This design was run with a modified .lib file in place of the original IHP SG13G2 PDK's. Gate delays, capacitances and power were changed (see the excerpt below), so these are not the results of the original IHP SG13G2. The PDK's .lef, .gds and wire RC files are unchanged.

**src/rtl/orv64_bp_halt_ctrl.sv**
```systemverilog
// Breakpoint / debug halt controller for the ORV64 core.
// Collects breakpoint hits and debug halt requests, handshakes a pipeline
// halt with the core, handles resume and single-step, and keeps a halt
// counter plus a sticky halt-ack timeout flag.
module orv64_bp_halt_ctrl #(
    parameter int TIMEOUT_CYC = 255,
    parameter int CNT_W       = 16
) (
    input  logic             clk,
    input  logic             rstn,
    input  logic             bp_hit_if,
    input  logic             bp_hit_wb,
    input  logic             bp_hit_instret,
    input  logic             dbg_halt_req,
    input  logic             dbg_resume_req,
    input  logic             step_en,
    input  logic             core_halt_ack,
    input  logic             core_retire,
    output logic             core_halt_req,
    output logic             halted,
    output logic [2:0]       halt_cause,
    output logic             resume_ack,
    output logic             halt_err,
    output logic [CNT_W-1:0] halt_cnt
);

    // Wait timer is at least 8 bits, wider if the timeout needs it.
    localparam int TMR_W = ($clog2(TIMEOUT_CYC + 1) > 8) ? $clog2(TIMEOUT_CYC + 1) : 8;
    localparam logic [TMR_W-1:0] TMR_MAX  = TMR_W'(TIMEOUT_CYC);
    localparam logic [TMR_W-1:0] TMR_LAST = TMR_W'(TIMEOUT_CYC - 1);
    localparam logic [TMR_W-1:0] TMR_ONE  = TMR_W'(1);
    localparam logic [CNT_W-1:0] CNT_ONE  = CNT_W'(1);

    localparam logic [2:0] CAUSE_IF   = 3'd1;
    localparam logic [2:0] CAUSE_WB   = 3'd2;
    localparam logic [2:0] CAUSE_INST = 3'd3;
    localparam logic [2:0] CAUSE_DBG  = 3'd4;
    localparam logic [2:0] CAUSE_STEP = 3'd5;

    typedef enum logic [2:0] {
        S_RUN,
        S_HALT_REQ,
        S_HALTED,
        S_RESUME,
        S_STEP
    } state_t;

    state_t           state;
    logic             bp_mask;
    logic [TMR_W-1:0] timer;
    logic             bp_any;
    logic             trigger;
    logic [2:0]       trig_cause;

    assign bp_any  = bp_hit_if | bp_hit_wb | bp_hit_instret;
    assign trigger = dbg_halt_req | (~bp_mask & bp_any);

    // Halt cause priority: debug request beats any breakpoint source.
    always_comb begin
        trig_cause = 3'd0;
        if (dbg_halt_req)        trig_cause = CAUSE_DBG;
        else if (bp_hit_instret) trig_cause = CAUSE_INST;
        else if (bp_hit_wb)      trig_cause = CAUSE_WB;
        else if (bp_hit_if)      trig_cause = CAUSE_IF;
    end

    // Halt FSM with registered, state-aligned outputs.
    always_ff @(posedge clk or negedge rstn) begin
        if (!rstn) begin
            state         <= S_RUN;
            bp_mask       <= 1'b0;
            timer         <= '0;
            core_halt_req <= 1'b0;
            halted        <= 1'b0;
            halt_cause    <= 3'd0;
            resume_ack    <= 1'b0;
            halt_err      <= 1'b0;
            halt_cnt      <= '0;
        end else begin
            case (state)
                S_RUN: begin
                    // Mask uses its current value this cycle, so the retiring
                    // instruction's own breakpoint cannot re-trigger.
                    if (core_retire) bp_mask <= 1'b0;
                    if (trigger) begin
                        state         <= S_HALT_REQ;
                        halt_cause    <= trig_cause;
                        core_halt_req <= 1'b1;
                        timer         <= '0;
                    end
                end
                S_HALT_REQ: begin
                    if (core_halt_ack) begin
                        state  <= S_HALTED;
                        halted <= 1'b1;
                        if (halt_cnt != '1) halt_cnt <= halt_cnt + CNT_ONE;
                    end else begin
                        if (timer != TMR_MAX) timer <= timer + TMR_ONE;
                        // Flag on the cycle the timer reaches TIMEOUT_CYC; keep waiting.
                        if (timer >= TMR_LAST) halt_err <= 1'b1;
                    end
                end
                S_HALTED: begin
                    // A trigger arriving with the resume is dropped.
                    if (dbg_resume_req) begin
                        state         <= S_RESUME;
                        halted        <= 1'b0;
                        core_halt_req <= 1'b0;
                        resume_ack    <= 1'b1;
                    end
                end
                S_RESUME: begin
                    resume_ack <= 1'b0;
                    bp_mask    <= 1'b1;
                    state      <= step_en ? S_STEP : S_RUN;
                end
                S_STEP: begin
                    // bp_mask is always set on entry here, so only debug
                    // requests and the stepped retire can halt.
                    if (core_retire) bp_mask <= 1'b0;
                    if (dbg_halt_req) begin
                        state         <= S_HALT_REQ;
                        halt_cause    <= CAUSE_DBG;
                        core_halt_req <= 1'b1;
                        timer         <= '0;
                    end else if (core_retire) begin
                        state         <= S_HALT_REQ;
                        halt_cause    <= CAUSE_STEP;
                        core_halt_req <= 1'b1;
                        timer         <= '0;
                    end
                end
                default: state <= S_RUN;
            endcase
        end
    end

endmodule

```
**config.mk**
```make
export PLATFORM = ihp-sg13g2
export DESIGN_NAME = orv64_bp_halt_ctrl
export DESIGN_NICKNAME = d
export VERILOG_FILES = /design/src/rtl/orv64_bp_halt_ctrl.sv
export SDC_FILE = /design/constraint.sdc
export NUM_CORES = 1
export LEC_CHECK = 0
export ABC_AREA = 1
export BUFFER_PORTS_ARGS = -buffer_cell sg13g2_buf_2
export CORE_ASPECT_RATIO = 1.2
export CORE_MARGIN = 20
export CORE_UTILIZATION = 57
export CTS_BUF_LIST = sg13g2_buf_4 sg13g2_buf_8
export CTS_CLUSTER_SIZE = 6
export DETAILED_ROUTE_END_ITERATION = 8
export GPL_TIMING_DRIVEN = 1
export LIB_FILES = /design/modified/sg13g2_stdcell_typ_1p20V_25C.lib
export PLACE_DENSITY = 0.85
export SETUP_SLACK_MARGIN = 0.15
export SYNTH_ARGS = -nofsm -noshare
export SYNTH_HDL_FRONTEND = slang
export SYNTH_SLANG_ARGS = --single-unit
```
**constraint.sdc**
```tcl
create_clock -name clk -period 2.4 [get_ports clk]
set_clock_uncertainty 0.2 [all_clocks]
set_input_delay 0.12 -clock clk [delete_from_list [all_inputs] [get_ports clk]]
set_output_delay 0.12 -clock clk [all_outputs]
set_load 0.05 [all_outputs]
```
**ihp-sg13g2_excerpts/config.mk**
```make
# Some lines of ihp-sg13g2/config.mk
# The design's config.mk overrides what is set with ?=.
export DONT_USE_CELLS += \
sg13g2_lgcp_1 \
sg13g2_sighold \
sg13g2_slgcp_1 \
sg13g2_dfrbp_2
export MIN_ROUTING_LAYER    ?= Metal2
export MAX_ROUTING_LAYER    ?= Metal5
```
**ihp-sg13g2_excerpts/tech.lef**
```lef
# Some lines of ihp-sg13g2/lef/sg13g2_tech.lef
LAYER Metal1
  TYPE ROUTING ;
  DIRECTION HORIZONTAL ;
  PITCH 0.42 ;
  WIDTH 0.16 ;
END Metal1
LAYER Metal2
  TYPE ROUTING ;
  DIRECTION VERTICAL ;
  PITCH 0.48 ;
  WIDTH 0.20 ;
END Metal2
LAYER Metal3
  TYPE ROUTING ;
  DIRECTION HORIZONTAL ;
  PITCH 0.42 ;
  WIDTH 0.20 ;
END Metal3
LAYER Metal4
  TYPE ROUTING ;
  DIRECTION VERTICAL ;
  PITCH 0.48 ;
  WIDTH 0.20 ;
END Metal4
LAYER Metal5
  TYPE ROUTING ;
  DIRECTION HORIZONTAL ;
  PITCH 0.42 ;
  WIDTH 0.20 ;
END Metal5
# Some lines of ihp-sg13g2/lef/sg13g2_stdcell.lef
SITE CoreSite
  CLASS CORE ;
  SIZE 0.48 BY 3.78 ;
END CoreSite
```
**ihp-sg13g2_excerpts/setRC.tcl**
```tcl
# Some lines of ihp-sg13g2/setRC.tcl
# Resistance in kohm and capacitance in pF, per um of wire. Final timing uses extracted values instead.
set_layer_rc -layer Metal2 -resistance 2.53519E-03 -capacitance 1.69121E-04
set_layer_rc -layer Metal3 -resistance 1.54329E-03 -capacitance 1.82832E-04
set_layer_rc -layer Metal4 -resistance 6.31424E-04 -capacitance 1.66454E-04
set_layer_rc -layer Metal5 -resistance 6.84051E-04 -capacitance 8.57431E-05
set_wire_rc -signal -resistance 2.07259E-03 -capacitance 1.73072E-04
set_wire_rc -clock -resistance 2.48603E-03 -capacitance 1.44812E-04
```
**ihp-sg13g2_excerpts/modified/cells.lib**
```liberty
/* modified .lib (not the original values) */
/* An excerpt, not the whole library; the values are the modified ones that the flow read. It holds,
   for a selection of cell families, the type with the most total area after synthesis (run 1). Some
   cells of the worst setup path after layout (run 1) are included. Delay tables are given for some
   arcs of that path, cut to the rows and columns near its slews and loads. Of an arc's conditions,
   only those that set its delay on the path are kept. Further tables are examples, with their first
   few index points only. Everything else is left out. */
/* /design/modified/sg13g2_stdcell_typ_1p20V_25C.lib (modified) */
library (sg13g2_stdcell_typ_1p20V_25C) {
  delay_model : table_lookup;
  capacitive_load_unit (1,pf);
  leakage_power_unit : "1pW";
  time_unit : "1ns";
  voltage_unit : "1V";
  nom_voltage : 1.2;
  power_lut_template (POWER_7x7ds1) {
    variable_1 : input_transition_time;
    variable_2 : total_output_net_capacitance;
  }
  lu_table_template (TIMING_DELAY_7x7ds1) {
    variable_1 : input_net_transition;
    variable_2 : total_output_net_capacitance;
  }
  power_lut_template (passive_POWER_7x1ds1) {
    variable_1 : input_transition_time;
  }
  cell (sg13g2_a21oi_1) {
    area : 9.072;
    cell_leakage_power : 44.646;
    pin (Y) {
      direction : "output";
      function : "!((A1*A2)+B1)";
      max_capacitance : 0.3;
      timing () {
        related_pin : "A1";
        timing_sense : negative_unate;
        timing_type : combinational;
        cell_rise (TIMING_DELAY_7x7ds1) {
          index_1 ("0.0186, 0.0966, 0.174");
          index_2 ("0.001, 0.0234");
          values ( \
            "0.0408119, 0.155472", \
            "0.0632036, 0.183711", \
            "0.0754608, 0.207453" \
          );
        }
      }
    }
    pin (A1) {
      direction : "input";
      capacitance : 0.00289336;
      rise_capacitance : 0.00286648;
      fall_capacitance : 0.00292024;
    }
    pin (A2) {
      direction : "input";
      capacitance : 0.00292751;
      rise_capacitance : 0.00297199;
      fall_capacitance : 0.00288303;
    }
    pin (B1) {
      direction : "input";
      capacitance : 0.00276316;
      rise_capacitance : 0.00283085;
      fall_capacitance : 0.00269548;
    }
  }
  cell (sg13g2_and2_1) {
    area : 9.072;
    cell_leakage_power : 82.566;
    pin (X) {
      direction : "output";
      function : "(A*B)";
      max_capacitance : 0.3;
      timing () {
        related_pin : "A";
        timing_sense : positive_unate;
        timing_type : combinational;
        cell_rise (TIMING_DELAY_7x7ds1) {
          index_1 ("0.0186, 0.0966");
          index_2 ("0.001, 0.0234");
          values ( \
            "0.0609937, 0.124275", \
            "0.0906082, 0.154785" \
          );
        }
      }
    }
    pin (A) {
      direction : "input";
      capacitance : 0.00272054;
      rise_capacitance : 0.00272248;
      fall_capacitance : 0.00271859;
    }
    pin (B) {
      direction : "input";
      capacitance : 0.00271365;
      rise_capacitance : 0.00277077;
      fall_capacitance : 0.00265653;
    }
  }
  cell (sg13g2_buf_8) {
    area : 23.5872;
    cell_leakage_power : 332.491;
    pin (X) {
      direction : "output";
      function : "A";
      max_capacitance : 2.4;
      timing () {
        related_pin : "A";
        timing_sense : positive_unate;
        timing_type : combinational;
        cell_rise (TIMING_DELAY_7x7ds1) {
          index_1 ("0.0186, 0.0966, 0.174");
          index_2 ("0.001, 0.1872");
          values ( \
            "0.064251, 0.148018", \
            "0.10773, 0.192849", \
            "0.136017, 0.223394" \
          );
        }
      }
    }
    pin (A) {
      direction : "input";
      capacitance : 0.00830881;
      rise_capacitance : 0.00844758;
      fall_capacitance : 0.00817004;
    }
  }
  cell (sg13g2_dfrbpq_1) {
    area : 48.9888;
    cell_leakage_power : 290.994;
    pin (Q) {
      direction : "output";
      function : "IQ";
      max_capacitance : 0.3;
      timing () {
        related_pin : "CLK";
        timing_sense : non_unate;
        timing_type : rising_edge;
        cell_rise (TIMING_DELAY_7x7ds1) {
          index_1 ("0.0186, 0.0966, 0.174");
          index_2 ("0.0234, 0.039");
          values ( \
            "0.190538, 0.22779", \
            "0.223344, 0.260695", \
            "0.245315, 0.282657" \
          );
        }
      }
    }
    pin (CLK) {
      direction : "input";
      capacitance : 0.00238192;
      rise_capacitance : 0.00255364;
      fall_capacitance : 0.00218159;
      internal_power () {
        rise_power (passive_POWER_7x1ds1) {
          index_1 ("0.0186, 0.0966, 0.174");
          values ( \
            "0.00927931, 0.00895482, 0.008977" \
          );
        }
      }
    }
    pin (D) {
      direction : "input";
      capacitance : 0.00122087;
      rise_capacitance : 0.0012122;
      fall_capacitance : 0.00122956;
    }
    pin (RESET_B) {
      direction : "input";
      capacitance : 0.00437453;
      rise_capacitance : 0.00438307;
      fall_capacitance : 0.00436741;
    }
    ff (IQ,IQN) {
      clear : "RESET_B'";
      clocked_on : "CLK";
      next_state : "D";
    }
  }
  cell (sg13g2_inv_1) {
    area : 5.4432;
    cell_leakage_power : 25.2013;
    pin (Y) {
      direction : "output";
      function : "!(A)";
      max_capacitance : 0.3;
      timing () {
        related_pin : "A";
        timing_sense : negative_unate;
        timing_type : combinational;
        cell_rise (TIMING_DELAY_7x7ds1) {
          index_1 ("0.0186, 0.0966, 0.174");
          index_2 ("0.001, 0.0234");
          values ( \
            "0.0201534, 0.083199", \
            "0.0390367, 0.124831", \
            "0.0484701, 0.157809" \
          );
        }
      }
      internal_power () {
        related_pin : "A";
        rise_power (POWER_7x7ds1) {
          index_1 ("0.0186, 0.0966, 0.174");
          index_2 ("0.001, 0.0234");
          values ( \
            "0.00126025, 0.0016206", \
            "0.00125987, 0.00142001", \
            "0.00141216, 0.00137377" \
          );
        }
      }
    }
    pin (A) {
      direction : "input";
      capacitance : 0.00312552;
      rise_capacitance : 0.00318193;
      fall_capacitance : 0.00306912;
    }
  }
  cell (sg13g2_nand2_1) {
    area : 7.2576;
    cell_leakage_power : 29.2484;
    pin (Y) {
      direction : "output";
      function : "!(A*B)";
      max_capacitance : 0.3;
    }
    pin (A) {
      direction : "input";
      capacitance : 0.00259734;
      rise_capacitance : 0.00263488;
      fall_capacitance : 0.0025598;
    }
    pin (B) {
      direction : "input";
      capacitance : 0.00268031;
      rise_capacitance : 0.00278643;
      fall_capacitance : 0.00257418;
    }
  }
  cell (sg13g2_nand4_1) {
    area : 10.8864;
    pin (Y) {
      direction : "output";
      function : "!(A*B*C*D)";
      max_capacitance : 0.3;
      timing () {
        related_pin : "A";
        timing_sense : negative_unate;
        timing_type : combinational;
        cell_fall (TIMING_DELAY_7x7ds1) {
          index_1 ("0.0186, 0.0966");
          index_2 ("0.001, 0.0234, 0.039");
          values ( \
            "0.0634278, 0.262193, 0.398174", \
            "0.092445, 0.299146, 0.435636" \
          );
        }
      }
    }
    pin (A) {
      direction : "input";
      capacitance : 0.00258393;
      rise_capacitance : 0.00261222;
      fall_capacitance : 0.00255562;
    }
    pin (B) {
      direction : "input";
      capacitance : 0.00270931;
      rise_capacitance : 0.00279628;
      fall_capacitance : 0.00262232;
    }
    pin (C) {
      direction : "input";
      capacitance : 0.00272616;
      rise_capacitance : 0.00282458;
      fall_capacitance : 0.00262775;
    }
    pin (D) {
      direction : "input";
      capacitance : 0.00269941;
      rise_capacitance : 0.00280914;
      fall_capacitance : 0.00258968;
    }
  }
  cell (sg13g2_nor2_1) {
    area : 7.2576;
    cell_leakage_power : 49.7541;
    pin (Y) {
      direction : "output";
      function : "!(A+B)";
      max_capacitance : 0.3;
    }
    pin (A) {
      direction : "input";
      capacitance : 0.00367922;
      rise_capacitance : 0.00364474;
      fall_capacitance : 0.00371371;
    }
    pin (B) {
      direction : "input";
      capacitance : 0.00353206;
      rise_capacitance : 0.00362125;
      fall_capacitance : 0.00344286;
    }
  }
  cell (sg13g2_nor2_2) {
    area : 10.8864;
    pin (Y) {
      direction : "output";
      function : "!(A+B)";
      max_capacitance : 0.3;
      timing () {
        related_pin : "B";
        timing_sense : negative_unate;
        timing_type : combinational;
        cell_rise (TIMING_DELAY_7x7ds1) {
          index_1 ("0.0966, 0.174");
          index_2 ("0.001, 0.0234");
          values ( \
            "0.0655128, 0.169217", \
            "0.0789254, 0.205249" \
          );
        }
      }
    }
    pin (A) {
      direction : "input";
      capacitance : 0.00702202;
      rise_capacitance : 0.0069667;
      fall_capacitance : 0.00707734;
    }
    pin (B) {
      direction : "input";
      capacitance : 0.00678123;
      rise_capacitance : 0.00695886;
      fall_capacitance : 0.00660359;
    }
  }
  cell (sg13g2_o21ai_1) {
    area : 9.072;
    cell_leakage_power : 93.7136;
    pin (Y) {
      direction : "output";
      function : "!((A1+A2)*B1)";
      max_capacitance : 0.3;
      timing () {
        related_pin : "B1";
        timing_sense : negative_unate;
        timing_type : combinational;
        when : "(!A1 * A2)";
        cell_rise (TIMING_DELAY_7x7ds1) {
          index_1 ("0.0186, 0.0966");
          index_2 ("0.001, 0.0234");
          values ( \
            "0.020969, 0.0830904", \
            "0.0399936, 0.117805" \
          );
        }
      }
      internal_power () {
        related_pin : "B1";
        rise_power (POWER_7x7ds1) {
          index_1 ("0.0186, 0.0966");
          index_2 ("0.001, 0.0234, 0.039");
          values ( \
            "0.00220946, 0.00287948, 0.00286953", \
            "0.00200937, 0.00257155, 0.00262239" \
          );
        }
      }
    }
    pin (A1) {
      direction : "input";
      capacitance : 0.00286582;
      rise_capacitance : 0.00294455;
      fall_capacitance : 0.00278708;
    }
    pin (A2) {
      direction : "input";
      capacitance : 0.00283951;
      rise_capacitance : 0.00299841;
      fall_capacitance : 0.00268061;
    }
    pin (B1) {
      direction : "input";
      capacitance : 0.00272819;
      rise_capacitance : 0.00280468;
      fall_capacitance : 0.00265169;
    }
  }
  cell (sg13g2_xnor2_1) {
    area : 14.5152;
    cell_leakage_power : 130.494;
    pin (Y) {
      direction : "output";
      function : "!(A^B)";
      max_capacitance : 0.3;
      timing () {
        related_pin : "A";
        timing_sense : non_unate;
        timing_type : combinational;
        cell_rise (TIMING_DELAY_7x7ds1) {
          index_1 ("0.0186, 0.0966");
          index_2 ("0.001, 0.0234, 0.039");
          values ( \
            "0.0734347, 0.25166, 0.373068", \
            "0.110616, 0.295087, 0.416987" \
          );
        }
      }
    }
    pin (A) {
      direction : "input";
      capacitance : 0.00466609;
      rise_capacitance : 0.00469363;
      fall_capacitance : 0.00463854;
    }
    pin (B) {
      direction : "input";
      capacitance : 0.0042233;
      rise_capacitance : 0.00424098;
      fall_capacitance : 0.00420562;
    }
  }
}
```
(results with the modified .lib)
### After elaboration in Yosys (flattened, before gate mapping)

Index checks and enable logic that the tools add are counted.

| storage, ports and cells | value |
|---|---|
| ROM bits | 0 |
| output and inout port bits | 23 |
| latch bits | 0 |
| RAM bits | 0 |
| memories kept | 0 |
| register bits after elaboration | 35 |
| word-level logic and storage cells | 80 |
| input bits | 10 |

| operators by class | value |
|---|---|
| shift-type cells | 0 |
| equality and inequality tests | 13 |
| divide/modulo/power cells | 0 |
| mux-type cells | 32 |
| multiply operators | 0 |
| reductions and logical operators | 17 |
| order comparisons | 1 |
| add/subtract/negate cells | 2 |
| bitwise operators | 6 |

Operator list:

| kind | count |
|---|---|
| $mux 8 | 5 |
| $mux 3 | 10 |
| $pmux 8 s3 | 1 |
| $add 16x1->16 const B | 1 |
| $ne 16x16->1 const B | 1 |
| $pmux 3 s5 | 1 |
| $reduce_and 3->1 | 4 |
| $ne 2x2->1 const B | 5 |
| $add 8x1->8 const B | 1 |
| $ge 8x8->1 const B | 1 |
| $mux 1 | 8 |
| $ne 8x8->1 const B | 1 |
| $reduce_and 4->1 | 2 |
| $reduce_bool 2->1 | 4 |
| $eq 3x2->1 const B | 2 |
| $pmux 1 s2 | 3 |
| $pmux 3 s2 | 1 |
| $reduce_bool 3->1 | 2 |
| $reduce_and 5->1 | 1 |
| $mux 2 | 2 |
| $reduce_and 2->1 | 2 |
| $eq 3x1->1 const B | 1 |
| $eq 3x3->1 const B | 1 |
| $logic_not 3->1 | 1 |
| other kinds (7) | 10 |

### Depth between registers and ports, before layout

Gate-level depths: netlist (run 1).

| depth | value |
|---|---|
| depth in word-level cells | 6 |
| mapped depth | 13 |
| mapped depth without buffers | 13 |

### Worst setup path after synthesis (run 1)

OpenSTA, ideal clock, no wires.

| timing | value |
|---|---|
| path kind | register -> register |
| start point | register halt_cnt[0] |
| end point | register halt_cnt[13] |
| slack | 431 ps |
| library setup time | 107 ps |
| buffers on the path | 2 |
| cell stages (with the launch flop) | 13 |
| data arrival time | 1,662 ps |
| cell sequence | dfrbpq_1 > nand3_1 > nor2_2 > nand4_1 > nor2b_1 > nand4_1 > nor2b_1 > nand4_1 > o21ai_1 > buf_8 > buf_16 > nand2_2 > o21ai_1 |

| between the ends | value |
|---|---|
| cells in the longest elaborated chain, start to end | 2 |

Ends and longest elaborated chain:

| item | line | RTL |
|---|---|---|
| start: declaration | 24 | `output logic [CNT_W-1:0] halt_cnt` |
| start signal: assignment | 96 | `if (halt_cnt != '1) halt_cnt <= halt_cnt + CNT_ONE;` |
| branches (longest 2 deep; another with $add 16x1->16) | n/a |  |

Parallel ways; which one is timed is not known.
A chain may end at the register's enable or synchronous reset.

### Worst setup path in the final report (run 1)

| timing | value |
|---|---|
| start point | register halt_cnt[0] |
| end point | register halt_cnt[6] |

Same word-level chain as after synthesis.

### Use of the excerpt's cells after synthesis (run 1)

Instances and area:

| library cell | count | total area (µm²) |
|---|---|---|
| dfrbpq_1 | 35 | 1,714.6 |
| o21ai_1 | 30 | 272.2 |
| inv_1 | 43 | 234.1 |
| nand2_1 | 28 | 203.2 |
| xnor2_1 | 9 | 130.6 |
| nand4_1 | 7 | 76.2 |
| nor2_1 | 9 | 65.3 |
| a21oi_1 | 6 | 54.4 |
| buf_8 | 2 | 47.2 |
| nor2_2 | 1 | 10.9 |
| and2_1 | 1 | 9.1 |
| types not in the excerpt (10) | 45 | 497.0 |
| total | 216 | 3,314.8 |

### Cell delays on the worst setup path of the routed design (run 1)

Loads are pin plus wire capacitance. Wire resistance can move a delay away from a plain table lookup.

| start of the path | value |
|---|---|
| path kind | register -> register |
| clock arrival at the launching flip-flop | 0.2586 ns |

Arc by arc:

| library cell | pins | edge in and out | input wire delay (ns) | slew at the input (ns) | fanout | load capacitance (pF) | arc delay (ns) | arrival at the output (ns) |
|---|---|---|---|---|---|---|---|---|
| dfrbpq_1 | CLK to Q | rise to rise | 0.0000 | 0.0455 | 6 | 0.0263 | 0.2086 | 0.4672 |
| nand3_1 | C to Y | rise to fall | 0.0001 | 0.0967 | 2 | 0.0123 | 0.1709 | 0.6383 |
| nor2_2 | B to Y | fall to rise | 0.0001 | 0.1399 | 2 | 0.0100 | 0.1196 | 0.7580 |
| nand4_1 | A to Y | rise to fall | 0.0002 | 0.0964 | 2 | 0.0095 | 0.1707 | 0.9289 |
| nor2b_1 | A to Y | fall to rise | 0.0001 | 0.1574 | 1 | 0.0033 | 0.1073 | 1.0363 |
| nand4_1 | A to Y | rise to fall | 0.0000 | 0.0882 | 2 | 0.0088 | 0.1613 | 1.1976 |
| nor2b_1 | A to Y | fall to rise | 0.0001 | 0.1494 | 1 | 0.0035 | 0.1077 | 1.3054 |
| nand4_1 | A to Y | rise to fall | 0.0000 | 0.0907 | 2 | 0.0079 | 0.1538 | 1.4592 |
| o21ai_1 | A1 to Y | fall to rise | 0.0001 | 0.1397 | 1 | 0.0087 | 0.1300 | 1.5892 |
| buf_8 | A to X | rise to rise | 0.0000 | 0.1000 | 8 | 0.0328 | 0.1233 | 1.7126 |
| buf_1 | A to X | rise to rise | 0.0006 | 0.0372 | 8 | 0.0318 | 0.1688 | 1.8819 |
| nand2_1 | A to Y | rise to fall | 0.0005 | 0.1556 | 1 | 0.0035 | 0.0860 | 1.9684 |
| o21ai_1 | B1 to Y | fall to rise | 0.0000 | 0.0617 | 1 | 0.0044 | 0.0421 | 2.0105 |

| at the end point | value |
|---|---|
| data arrival time | 2.0106 ns |
| data required time | 2.3496 ns |
| slack | 0.3390 ns |

(results with the modified .lib)
==> results of run 1 <==
-- power by group through the flow --
stage | Sequential (mW) | Combinational, mW | Clock [mW]
3_5_place_dp | 0.892 | 0.579 | 0
5_1_grt | 0.894 | 0.699 | 0.353
3_3_place_gp | 0.885 | 0.570 | 0
6_report | 0.883 | 0.636 | 0.316
4_1_cts | 0.882 | 0.621 | 0.329
2_1_floorplan | 1.00 | 0.334 | 0
-- layout make-up --
cell class | instances | share of cell area (%)
multi-input combinational | 135 | 32.2
clock inverter | 5 | 0.688
inverter | 43 | 5.92
clock buffer | 9 | 3.30
sequential | 35 | 43.3
timing repair buffer | 55 | 14.5
-- cells in the mapped netlist --
library cell   n  area [sq um]
inv_1         43           234
dfrbpq_1      35          1710
o21ai_1       30           272
nand2_1       28           203
nand3_1       11          99.8
nor2_1         9          65.3
xnor2_1        9           131
nand2_2        7          76.2
nand4_1        7          76.2
a21oi_1        6          54.4
nor2b_1        6          54.4
nand2b_1       5          45.4
nor3_1         4          36.3
xor2_1         4          58.1
a21o_1         3          38.1
a22oi_1        3          32.5
buf_8          2          47.2
and2_1         1          9.07
buf_16         1          45.4
nor2_2         1          10.9
nor4_1         1          10.9
-- worst max-delay path, delay by kind of cell (launching register included) --
kind / cells / cell delay [ns]
AND/OR/NAND/NOR: 8 / 1.08
buffers and inverters: 2 / 0.29
flip-flops: 1 / 0.21
AO/OA/AOI/OAI: 2 / 0.17
-- state kept, by name (all words and copies together) (netlist names) --
signal and count:
state 3, resume_ack 1, bp_mask 1, halt_cnt 16, halt_err 1, halted 1, timer 8, core_halt_req 1
halt_cause 3
-- routing by layer --
| metal | part of all wire (%) | wire (um) |
|---|---|---|
| Metal2 | 56 | 3160 |
| Metal3 | 40 | 2250 |
| Metal4 | 3.9 | 219 |
| Metal5 | 0 | 0 |
-- stage by stage --
| step | cell area (sq um) | hold WS [ns] | setup WS, ns | util, % | total power, mW |
|---|---|---|---|---|---|
| floorplan | 3310 | -0.0131 | 0.431 | - | 1.34 |
| global placement | 3570 | 0.0421 | 0.357 | 65.1 | 1.46 |
| detailed placement | 3570 | 0.0452 | 0.208 | 65.1 | 1.47 |
| CTS | 3910 | 0.0563 | 0.190 | 71.2 | 1.83 |
| global route | 3960 | 0.0832 | 0.146 | 72.1 | 1.95 |
| finish | 3960 | 0.0604 | 0.339 | 72.1 | 1.84 |
-- worst paths after layout --
path,start,to,cells past startpoint
setup / recovery,halt_cnt[0],halt_cnt[6],12
hold / removal,halt_err,halt_err,1
setup reg to reg,halt_cnt[0],halt_cnt[6],12
hold reg to reg,halt_err,halt_err,1
max in group asynchronous,rstn,halt_cause[1],4
min in group asynchronous,rstn,halt_cnt[12],2
-- cell families after synthesis --
family                 synth area share (%)
AND/OR/NAND/NOR                        20.7
flip-flops                             51.7
buffers and inverters                  9.85
XOR/XNOR                               5.69
AO/OA/AOI/OAI                          12.0
-- what timing repair did --
action                                  4_1_cts  5_1_grt
setup buffers                                 0        4
hold buffers                                 11        0
endpoints found under the setup margin        0       13
gates resized for setup                       0        1
hold endpoints to repair                     16        0
==> reports/qor.csv, run 1 <==
stage;metric;value;unit
timing;RSZ-0062 raised after global routing;no;
timing;Slew Limit Fails;0;
grt;Metal3 Track Usage GR;8.56;%
synth;Ys Warns;1;
power;Leakage;51.4;nW
route;DRC viols;0;
worst_setup_path;Max FO, Critical Path;8;
flow_run;Max-Cap Viols;0;
floorplanning;initial core utilization;60.4;%
grt;most used routing layer;Metal2;
finish;synthesis-to-finish area growth;19.3;%
worst_setup_path;CP peak stage delay;0.21;ns
synth;syn_area_per_cell;15.3;sq um
power;PD cells;464;nW/um^2
clock_network;CTS Root Cell;buf_4;
worst_setup_path;required time worst endpoint;2.35;ns
floorplanning;Ports;33;
timing;FMAX;485;MHz
power;Peak VDD IR;4.64;mV
clock_network;cts bufs inserted;9;
power;Reg power frac;48.1;%
worst_setup_path;CP max stage cell;dfrbpq_1;
worst_setup_path;Setup crit end kind;flip-flop;
worst_setup_path;R2R Setup Slk;0.34;ns
power;cell-internal power;1.26;mW
grt;initial antenna violation count;0;
timing;fin crit share;85.9;%
floorplanning;die area;13500;sq um
timing;max-fanout violation count;0;
worst_setup_path;crit path cell chain;nand3_1, nor2_2, nand4_1, nor2b_1, nand4_1, nor2b_1, nand4_1, o21ai_1, buf_8, buf_1, nand2_1, o21ai_1;
power;Sw Pwr;574;uW
synth;register area share after synthesis;51.7;%
synth;net count after synthesis;226;
finish;Filler Cells Inserted;263;
placed_design;Port Buffers;32;
finish;most common cell after layout, fill and taps aside;inv_1;
grt;vias in the first global route;1483;
worst_setup_path;Setup CP Type;flip-flop to flip-flop;
clock_network;CTS H-Tree Depth;3;
placed_design;Inst Count DP;253;
power;Clk pwr share;17.2;%
timing;fin crit period;2.06;ns
synth;mapped cell area;3310;sq um
floorplanning;Core Footprint;5490;sq um
finish;# nets final;289;
clock_network;Skew-Pair Late Insertion Delay;0.26;ns
finish;share of layout cells above drive strength 1;18.1;%
worst_setup_path;Worst path most repeated cell;nand4_1;
clock_network;Reg clk slew, reported paths;0.05;ns
timing;# setup viols final;0;
grt;largest net degree at the start of global routing;9;
timing;Fin. Hold Viols;0;
synth;Mapped Cells;216;
grt;first-pass GRT wire length;8.99;mm
route;First-pass DRT Iterations;4;
grt;global-route Metal2 utilization;16.8;%
floorplanning;die height;124;um
timing;max_slew headroom;90.5;%
finish;ant diodes;0;
finish;non-filler cells, final;282;
route;final wirelength;5.62;mm
timing;Tightest Pin Transition;0.238;ns
grt;Overflow after GRT;0;
placed_design;DP HPWL;4.21;mm
synth;Synth cell types;21;
route;drt initial violations;91;
clock_network;CTS tree;done;
worst_setup_path;CP Launch Type;flip-flop;
status;outcome;finished, final reports clean;
route;WL per Instance;19.9;um
grt;GR Util Metal4;0;%
route;DR vias;1560;
synth;post-synthesis register bit count;35;
finish;area of the multi-input gates;1270;sq um
clock_network;# clock sinks;35;
placed_design;global placer's final weighted congestion;0.480;
route;Routed Antenna Nets;0;
grt;gr usage total;6.08;%
power;switching share of total power;31.3;%
finish;Reg area;1710;sq um
floorplanning;row cnt;21;
clock_network;largest buffer count on any clock path;2;
worst_hold_path;Worst Hold Class;flip-flop to flip-flop;
route;Vias/cell;5.53;
finish;most frequent cells in the layout;inv_1, dfrbpq_1, buf_2, o21ai_1, nand2_1;
floorplanning;Die Wd;110;um
floorplanning;Tapcell Cnt;0;
power;combinational power share;34.7;%
worst_setup_path;CP arrival;2.01;ns
timing;setup TNS;0;ns
Note: power is estimated with default switching activity, not from simulation.
==> run 2, diff against run 1 <==
--- a/config.mk
+++ b/config.mk
@@ -9,13 +9,12 @@
 export BUFFER_PORTS_ARGS = -buffer_cell sg13g2_buf_2
 export CORE_ASPECT_RATIO = 1.2
 export CORE_MARGIN = 20
-export CORE_UTILIZATION = 57
-export CTS_BUF_LIST = sg13g2_buf_4 sg13g2_buf_8
+export CORE_UTILIZATION = 56
 export CTS_CLUSTER_SIZE = 6
 export DETAILED_ROUTE_END_ITERATION = 8
 export GPL_TIMING_DRIVEN = 1
 export LIB_FILES = /design/modified/sg13g2_stdcell_typ_1p20V_25C.lib
-export PLACE_DENSITY = 0.85
+export PLACE_DENSITY = 0.84
 export SETUP_SLACK_MARGIN = 0.15
 export SYNTH_ARGS = -nofsm -noshare
 export SYNTH_HDL_FRONTEND = slang
(results with the modified .lib)
==> run 2 against run 1 <==
  * Maximum frequency increased by 0.95%
  * Critical path type unchanged
  * Design area rose by 0.69%
  * Clock power increased by 16%
==> reports/qor.csv, run 2 (synthesis results as in run 1) <==
stage;metric;value;unit
status;outcome;finished, final reports clean;
power;combinational power share;34.0;%
worst_setup_path;Max FO, Critical Path;8;
finish;synthesis-to-finish area growth;20.1;%
finish;Reg area;1710;sq um
flow_run;Max-Cap Viols;0;
worst_hold_path;Worst Hold Class;flip-flop to flip-flop;
timing;fin crit share;85.1;%
worst_setup_path;CP arrival;1.99;ns
placed_design;dpl ws;0.225;ns
timing;WHS;0.0583;ns
timing;Fin. Hold Viols;0;
placed_design;Inst Count DP;255;
clock_network;Skew-Pair Late Insertion Delay;0.26;ns
timing;max-fanout violation count;0;
finish;Filler Cells Inserted;260;
placed_design;DP HPWL;4.15;mm
finish;ant diodes;0;
clock_network;CTS H-Tree Depth;3;
timing;setup TNS;0;ns
clock_network;CTS Root Cell;buf_4;
worst_setup_path;Setup CP Type;flip-flop to flip-flop;
clock_network;# clock sinks;35;
route;First-pass DRT Iterations;4;
timing;RSZ-0062 raised after global routing;no;
finish;non-filler cells, final;284;
route;DRC viols;0;
route;final wirelength;5.77;mm
floorplanning;Core Footprint;5520;sq um
timing;max_slew headroom;90.6;%
grt;first-pass GRT wire length;9.15;mm
route;drt initial violations;101;
finish;# nets final;291;
power;switching share of total power;31.0;%
power;Leakage;52.3;nW
finish;max FFs per register;16;
grt;gr usage total;6.22;%
clock_network;cts bufs inserted;9;
grt;Overflow after GRT;0;
timing;Final WS setup;0.358;ns
route;WL per Instance;20.3;um
clock_network;largest buffer count on any clock path;2;
power;Sw Pwr;588;uW
floorplanning;Ports;33;
finish;area of the multi-input gates;1270;sq um
floorplanning;Tapcell Cnt;0;
placed_design;global placer's final weighted congestion;0.490;
finish;most frequent cells in the layout;inv_1, buf_2, dfrbpq_1, o21ai_1, nand2_1;
grt;vias in the first global route;1519;
finish;largest registers;halt_cnt: 16 flops, timer: 8 flops;
floorplanning;initial core utilization;60.0;%
clock_network;Reg clk slew, reported paths;0.05;ns
grt;largest net degree at the start of global routing;9;
finish;share of layout cells above drive strength 1;20.4;%
route;DR vias;1571;
clock_network;CTS tree;done;
route;Vias/cell;5.53;
finish;Reg with most FFs;halt_cnt;
finish;utilization after layout;72.1;%
power;Clk pwr share;19.4;%
power;PD cells;476;nW/um^2
power;cell-internal power;1.31;mW
floorplanning;row cnt;21;
timing;Tightest Pin Transition;0.235;ns
timing;# setup viols final;0;
grt;initial antenna violation count;0;
placed_design;Port Buffers;32;
timing;Slew Limit Fails;0;
worst_setup_path;Setup crit end kind;flip-flop;
floorplanning;Die Wd;110;um
worst_setup_path;R2R Setup Slk;0.36;ns
power;Reg power frac;46.6;%
finish;most common cell after layout, fill and taps aside;inv_1;
timing;fin crit period;2.04;ns
power;Peak VDD IR;8.03;mV
floorplanning;die height;124;um
route;Routed Antenna Nets;0;
worst_setup_path;required time worst endpoint;2.35;ns
worst_setup_path;CP Launch Type;flip-flop;
timing;FMAX;490;MHz
floorplanning;die area;13700;sq um
==> run 2: changes by cell type in the layout (fill, tap and decap cells not counted) <==
cell   delta
buf_8     -1
inv_1     -5
buf_2     +7
buf_4     +1
==> run 2: worst paths after layout <==
kind	endpoint	cells after the start	from
max	halt_cnt[4]	12	halt_cnt[0]
min	resume_ack	2	resume_ack
max in group asynchronous	halt_cause[0]	4	rstn
min reg2reg	resume_ack	2	resume_ack
max reg2reg	halt_cnt[4]	12	halt_cnt[0]
min in group asynchronous	timer[4]	2	rstn
==> run 2: metal layers <==
layer / global-route usage [%] / wire (um)
Metal2: 17.5 / 3310
Metal3: 8.50 / 2230
Metal4: 0 / 227
Metal5: 0 / 0
==> run 2: layout make-up <==
type	instances	area share (%)
Clock buffer	14	4.42
Inverter	43	5.88
Multi-Input combinational cell	135	32.0
Sequential cell	35	43.1
Timing Repair Buffer	57	14.7
==> run 2: critical path, cell delays in order, from the launching register on <==
cell,delay [ns]
dfrbpq_1,0.21
nand3_1,0.17
nor2_2,0.11
nand4_1,0.15
nor2b_1,0.11
nand4_1,0.16
nor2b_1,0.11
nand4_1,0.17
o21ai_1,0.12
buf_2,0.15
buf_2,0.15
nand2_1,0.08
o21ai_1,0.04
==> run 2: per-stage QoR <==
stage	total power [mW]	cell area [sq um]
finish	1.90	3980
global route	2.01	3980
CTS	1.89	3940
detailed placement	1.48	3590
global placement	1.46	3590
floorplan	1.34	3310
==> run 2: power by group through the flow <==
stage                     Sequential [mW]  Clock, mW  Combinational [mW]
after floorplan                      1.00          0               0.334
after global placement              0.886          0               0.571
after detailed placement            0.890          0               0.587
after CTS                           0.882      0.375               0.629
after global routing                0.895      0.405               0.710
final                               0.883      0.368               0.645
==> run 2: what timing repair did <==
item / in CTS / in global routing
gates resized for setup: 0 / 5
hold endpoints to repair: 13 / 0
hold buffers: 11 / 0
setup buffers: 0 / 4
setup endpoints to repair: 0 / 9
==> run 3, diff against run 2 <==
--- a/config.mk
+++ b/config.mk
@@ -10,10 +10,11 @@
 export CORE_ASPECT_RATIO = 1.2
 export CORE_MARGIN = 20
 export CORE_UTILIZATION = 56
-export CTS_CLUSTER_SIZE = 6
+export CTS_CLUSTER_SIZE = 7
 export DETAILED_ROUTE_END_ITERATION = 8
 export GPL_TIMING_DRIVEN = 1
 export LIB_FILES = /design/modified/sg13g2_stdcell_typ_1p20V_25C.lib
+export MAX_ROUTING_LAYER = Metal4
 export PLACE_DENSITY = 0.84
 export SETUP_SLACK_MARGIN = 0.15
 export SYNTH_ARGS = -nofsm -noshare
(results with the modified .lib)
==> run 3 against run 2 <==
  * Maximum frequency about the same
  * Die area is the same
  * Wire length is 0.12% lower
  * Sequential power about the same
  * Cell count unchanged
  * Critical endpoint unchanged
  * Largest cell class unchanged
==> reports/qor.csv, run 3 (synthesis results as in run 1) <==
stage;metric;value;unit
status;outcome;finished, final reports clean;
timing;Fin. Hold Viols;0;
power;PD cells;476;nW/um^2
clock_network;CTS tree;done;
clock_network;CTS Root Cell;buf_4;
worst_setup_path;CP Launch Type;flip-flop;
floorplanning;Core Footprint;5520;sq um
finish;Reg area;1710;sq um
route;WL Metal4;224;um
timing;setup TNS;0;ns
worst_setup_path;Setup crit end kind;flip-flop;
finish;ant diodes;0;
worst_setup_path;CP arrival;1.99;ns
finish;utilization after layout;72.1;%
worst_setup_path;required time worst endpoint;2.35;ns
floorplanning;row cnt;21;
timing;RSZ-0062 raised after global routing;no;
placed_design;Port Buffers;32;
timing;Slew Limit Fails;0;
finish;share of layout cells above drive strength 1;20.4;%
placed_design;Area after DPL;3590;sq um
worst_setup_path;Max FO, Critical Path;8;
clock_network;Reg clk slew, reported paths;0.05;ns
grt;gr usage total;8.62;%
timing;FMAX;489;MHz
timing;max_slew headroom;90.5;%
timing;# setup viols final;0;
timing;max-fanout violation count;0;
power;Overall Power;1.90;mW
finish;most frequent cells in the layout;inv_1, buf_2, dfrbpq_1, o21ai_1, nand2_1;
finish;fin area;3980;sq um
route;First-pass DRT Iterations;4;
worst_setup_path;Setup CP Type;flip-flop to flip-flop;
flow_run;Max-Cap Viols;0;
finish;# nets final;291;
route;DR vias;1573;
grt;initial antenna violation count;0;
grt;Overflow after GRT;0;
finish;Reg with most FFs;halt_cnt;
route;drt initial violations;99;
route;final wirelength;5.76;mm
floorplanning;Tapcell Cnt;0;
route;DRC viols;0;
clock_network;cts bufs inserted;9;
grt;vias in the first global route;1532;
timing;fin crit share;85.1;%
placed_design;global placer's final weighted congestion;0.603;
grt;first-pass GRT wire length;9.15;mm
power;Peak VDD IR;8.02;mV
route;wire length on Metal2;3.33;mm
finish;most common cell after layout, fill and taps aside;inv_1;
route;Vias/cell;5.54;
finish;max FFs per register;16;
clock_network;largest buffer count on any clock path;2;
floorplanning;Ports;33;
clock_network;Skew-Pair Late Insertion Delay;0.26;ns
timing;fin crit period;2.04;ns
floorplanning;die area;13700;sq um
placed_design;DP HPWL;4.15;mm
floorplanning;Die Wd;110;um
clock_network;CTS H-Tree Depth;3;
route;Routed Antenna Nets;0;
clock_network;# clock sinks;35;
timing;Tightest Pin Transition;0.239;ns
finish;area of the multi-input gates;1270;sq um
floorplanning;initial core utilization;60.0;%
route;Top Metal Used;Metal4;
finish;Filler Cells Inserted;260;
power;Leakage;52.3;nW
finish;largest registers;halt_cnt: 16 flops, timer: 8 flops;
route;WL per Instance;20.3;um
finish;synthesis-to-finish area growth;20.1;%
floorplanning;die height;124;um
worst_hold_path;Worst Hold Class;flip-flop to flip-flop;
route;WL Metal3;2.21;mm
grt;largest net degree at the start of global routing;9;
-- run 3: layout make-up --
class	count	area share (%)
Multi-Input combinational cell	135	32.0
Timing Repair Buffer	57	14.7
Clock buffer	14	4.42
Sequential cell	35	43.1
Inverter	43	5.88
-- run 3: where the power goes --
part	total (mW)	switching (mW)	internal (mW)
sequential	0.882	0.0664	0.816
clock	0.368	0.131	0.238
combinational	0.644	0.391	0.254
total	1.90	0.588	1.31
-- run 3: path summary, 6_finish.rpt --
kind                                  to  slack (ns)  cells after the start        start
setup / recovery             halt_cnt[4]        0.36                     12  halt_cnt[0]
hold / removal                resume_ack        0.06                      2   resume_ack
setup reg to reg             halt_cnt[4]        0.36                     12  halt_cnt[0]
hold reg to reg               resume_ack        0.06                      2   resume_ack
max in group asynchronous  halt_cause[0]        1.20                      4         rstn
min in group asynchronous       timer[3]        0.28                      2         rstn
-- run 3: worst max-delay path, stage by stage, from the launching register on --
cell,delay (ns)
dfrbpq_1,0.20
nand3_1,0.17
nor2_2,0.11
nand4_1,0.15
nor2b_1,0.11
nand4_1,0.16
nor2b_1,0.11
nand4_1,0.17
o21ai_1,0.12
buf_2,0.15
buf_2,0.15
nand2_1,0.08
o21ai_1,0.04
-- run 3: repair_timing --
action                     in CTS  in global routing
setup buffers                   0                  4
hold endpoints to repair       13                  0
gates resized for setup         0                  5
setup endpoints to repair       0                  9
hold buffers                   11                  0
-- run 3: metal layers --
metal,track usage [%],vias to the layer above
Metal1,-,862
Metal2,17.3,650
Metal3,8.58,61
Metal4,0,0
Metal5,-,-
-- run 3: per-stage QoR --
step | worst slack (ns) | std cells | hold slack [ns]
6_report | 0.357 | 284 | 0.0585
5_1_grt | 0.161 | 284 | 0.0683
4_1_cts | 0.194 | 280 | 0.0562
3_5_place_dp | 0.225 | 255 | 0.0440
3_3_place_gp | 0.319 | 255 | 0.0415
2_1_floorplan | 0.431 | 216 | -0.0131
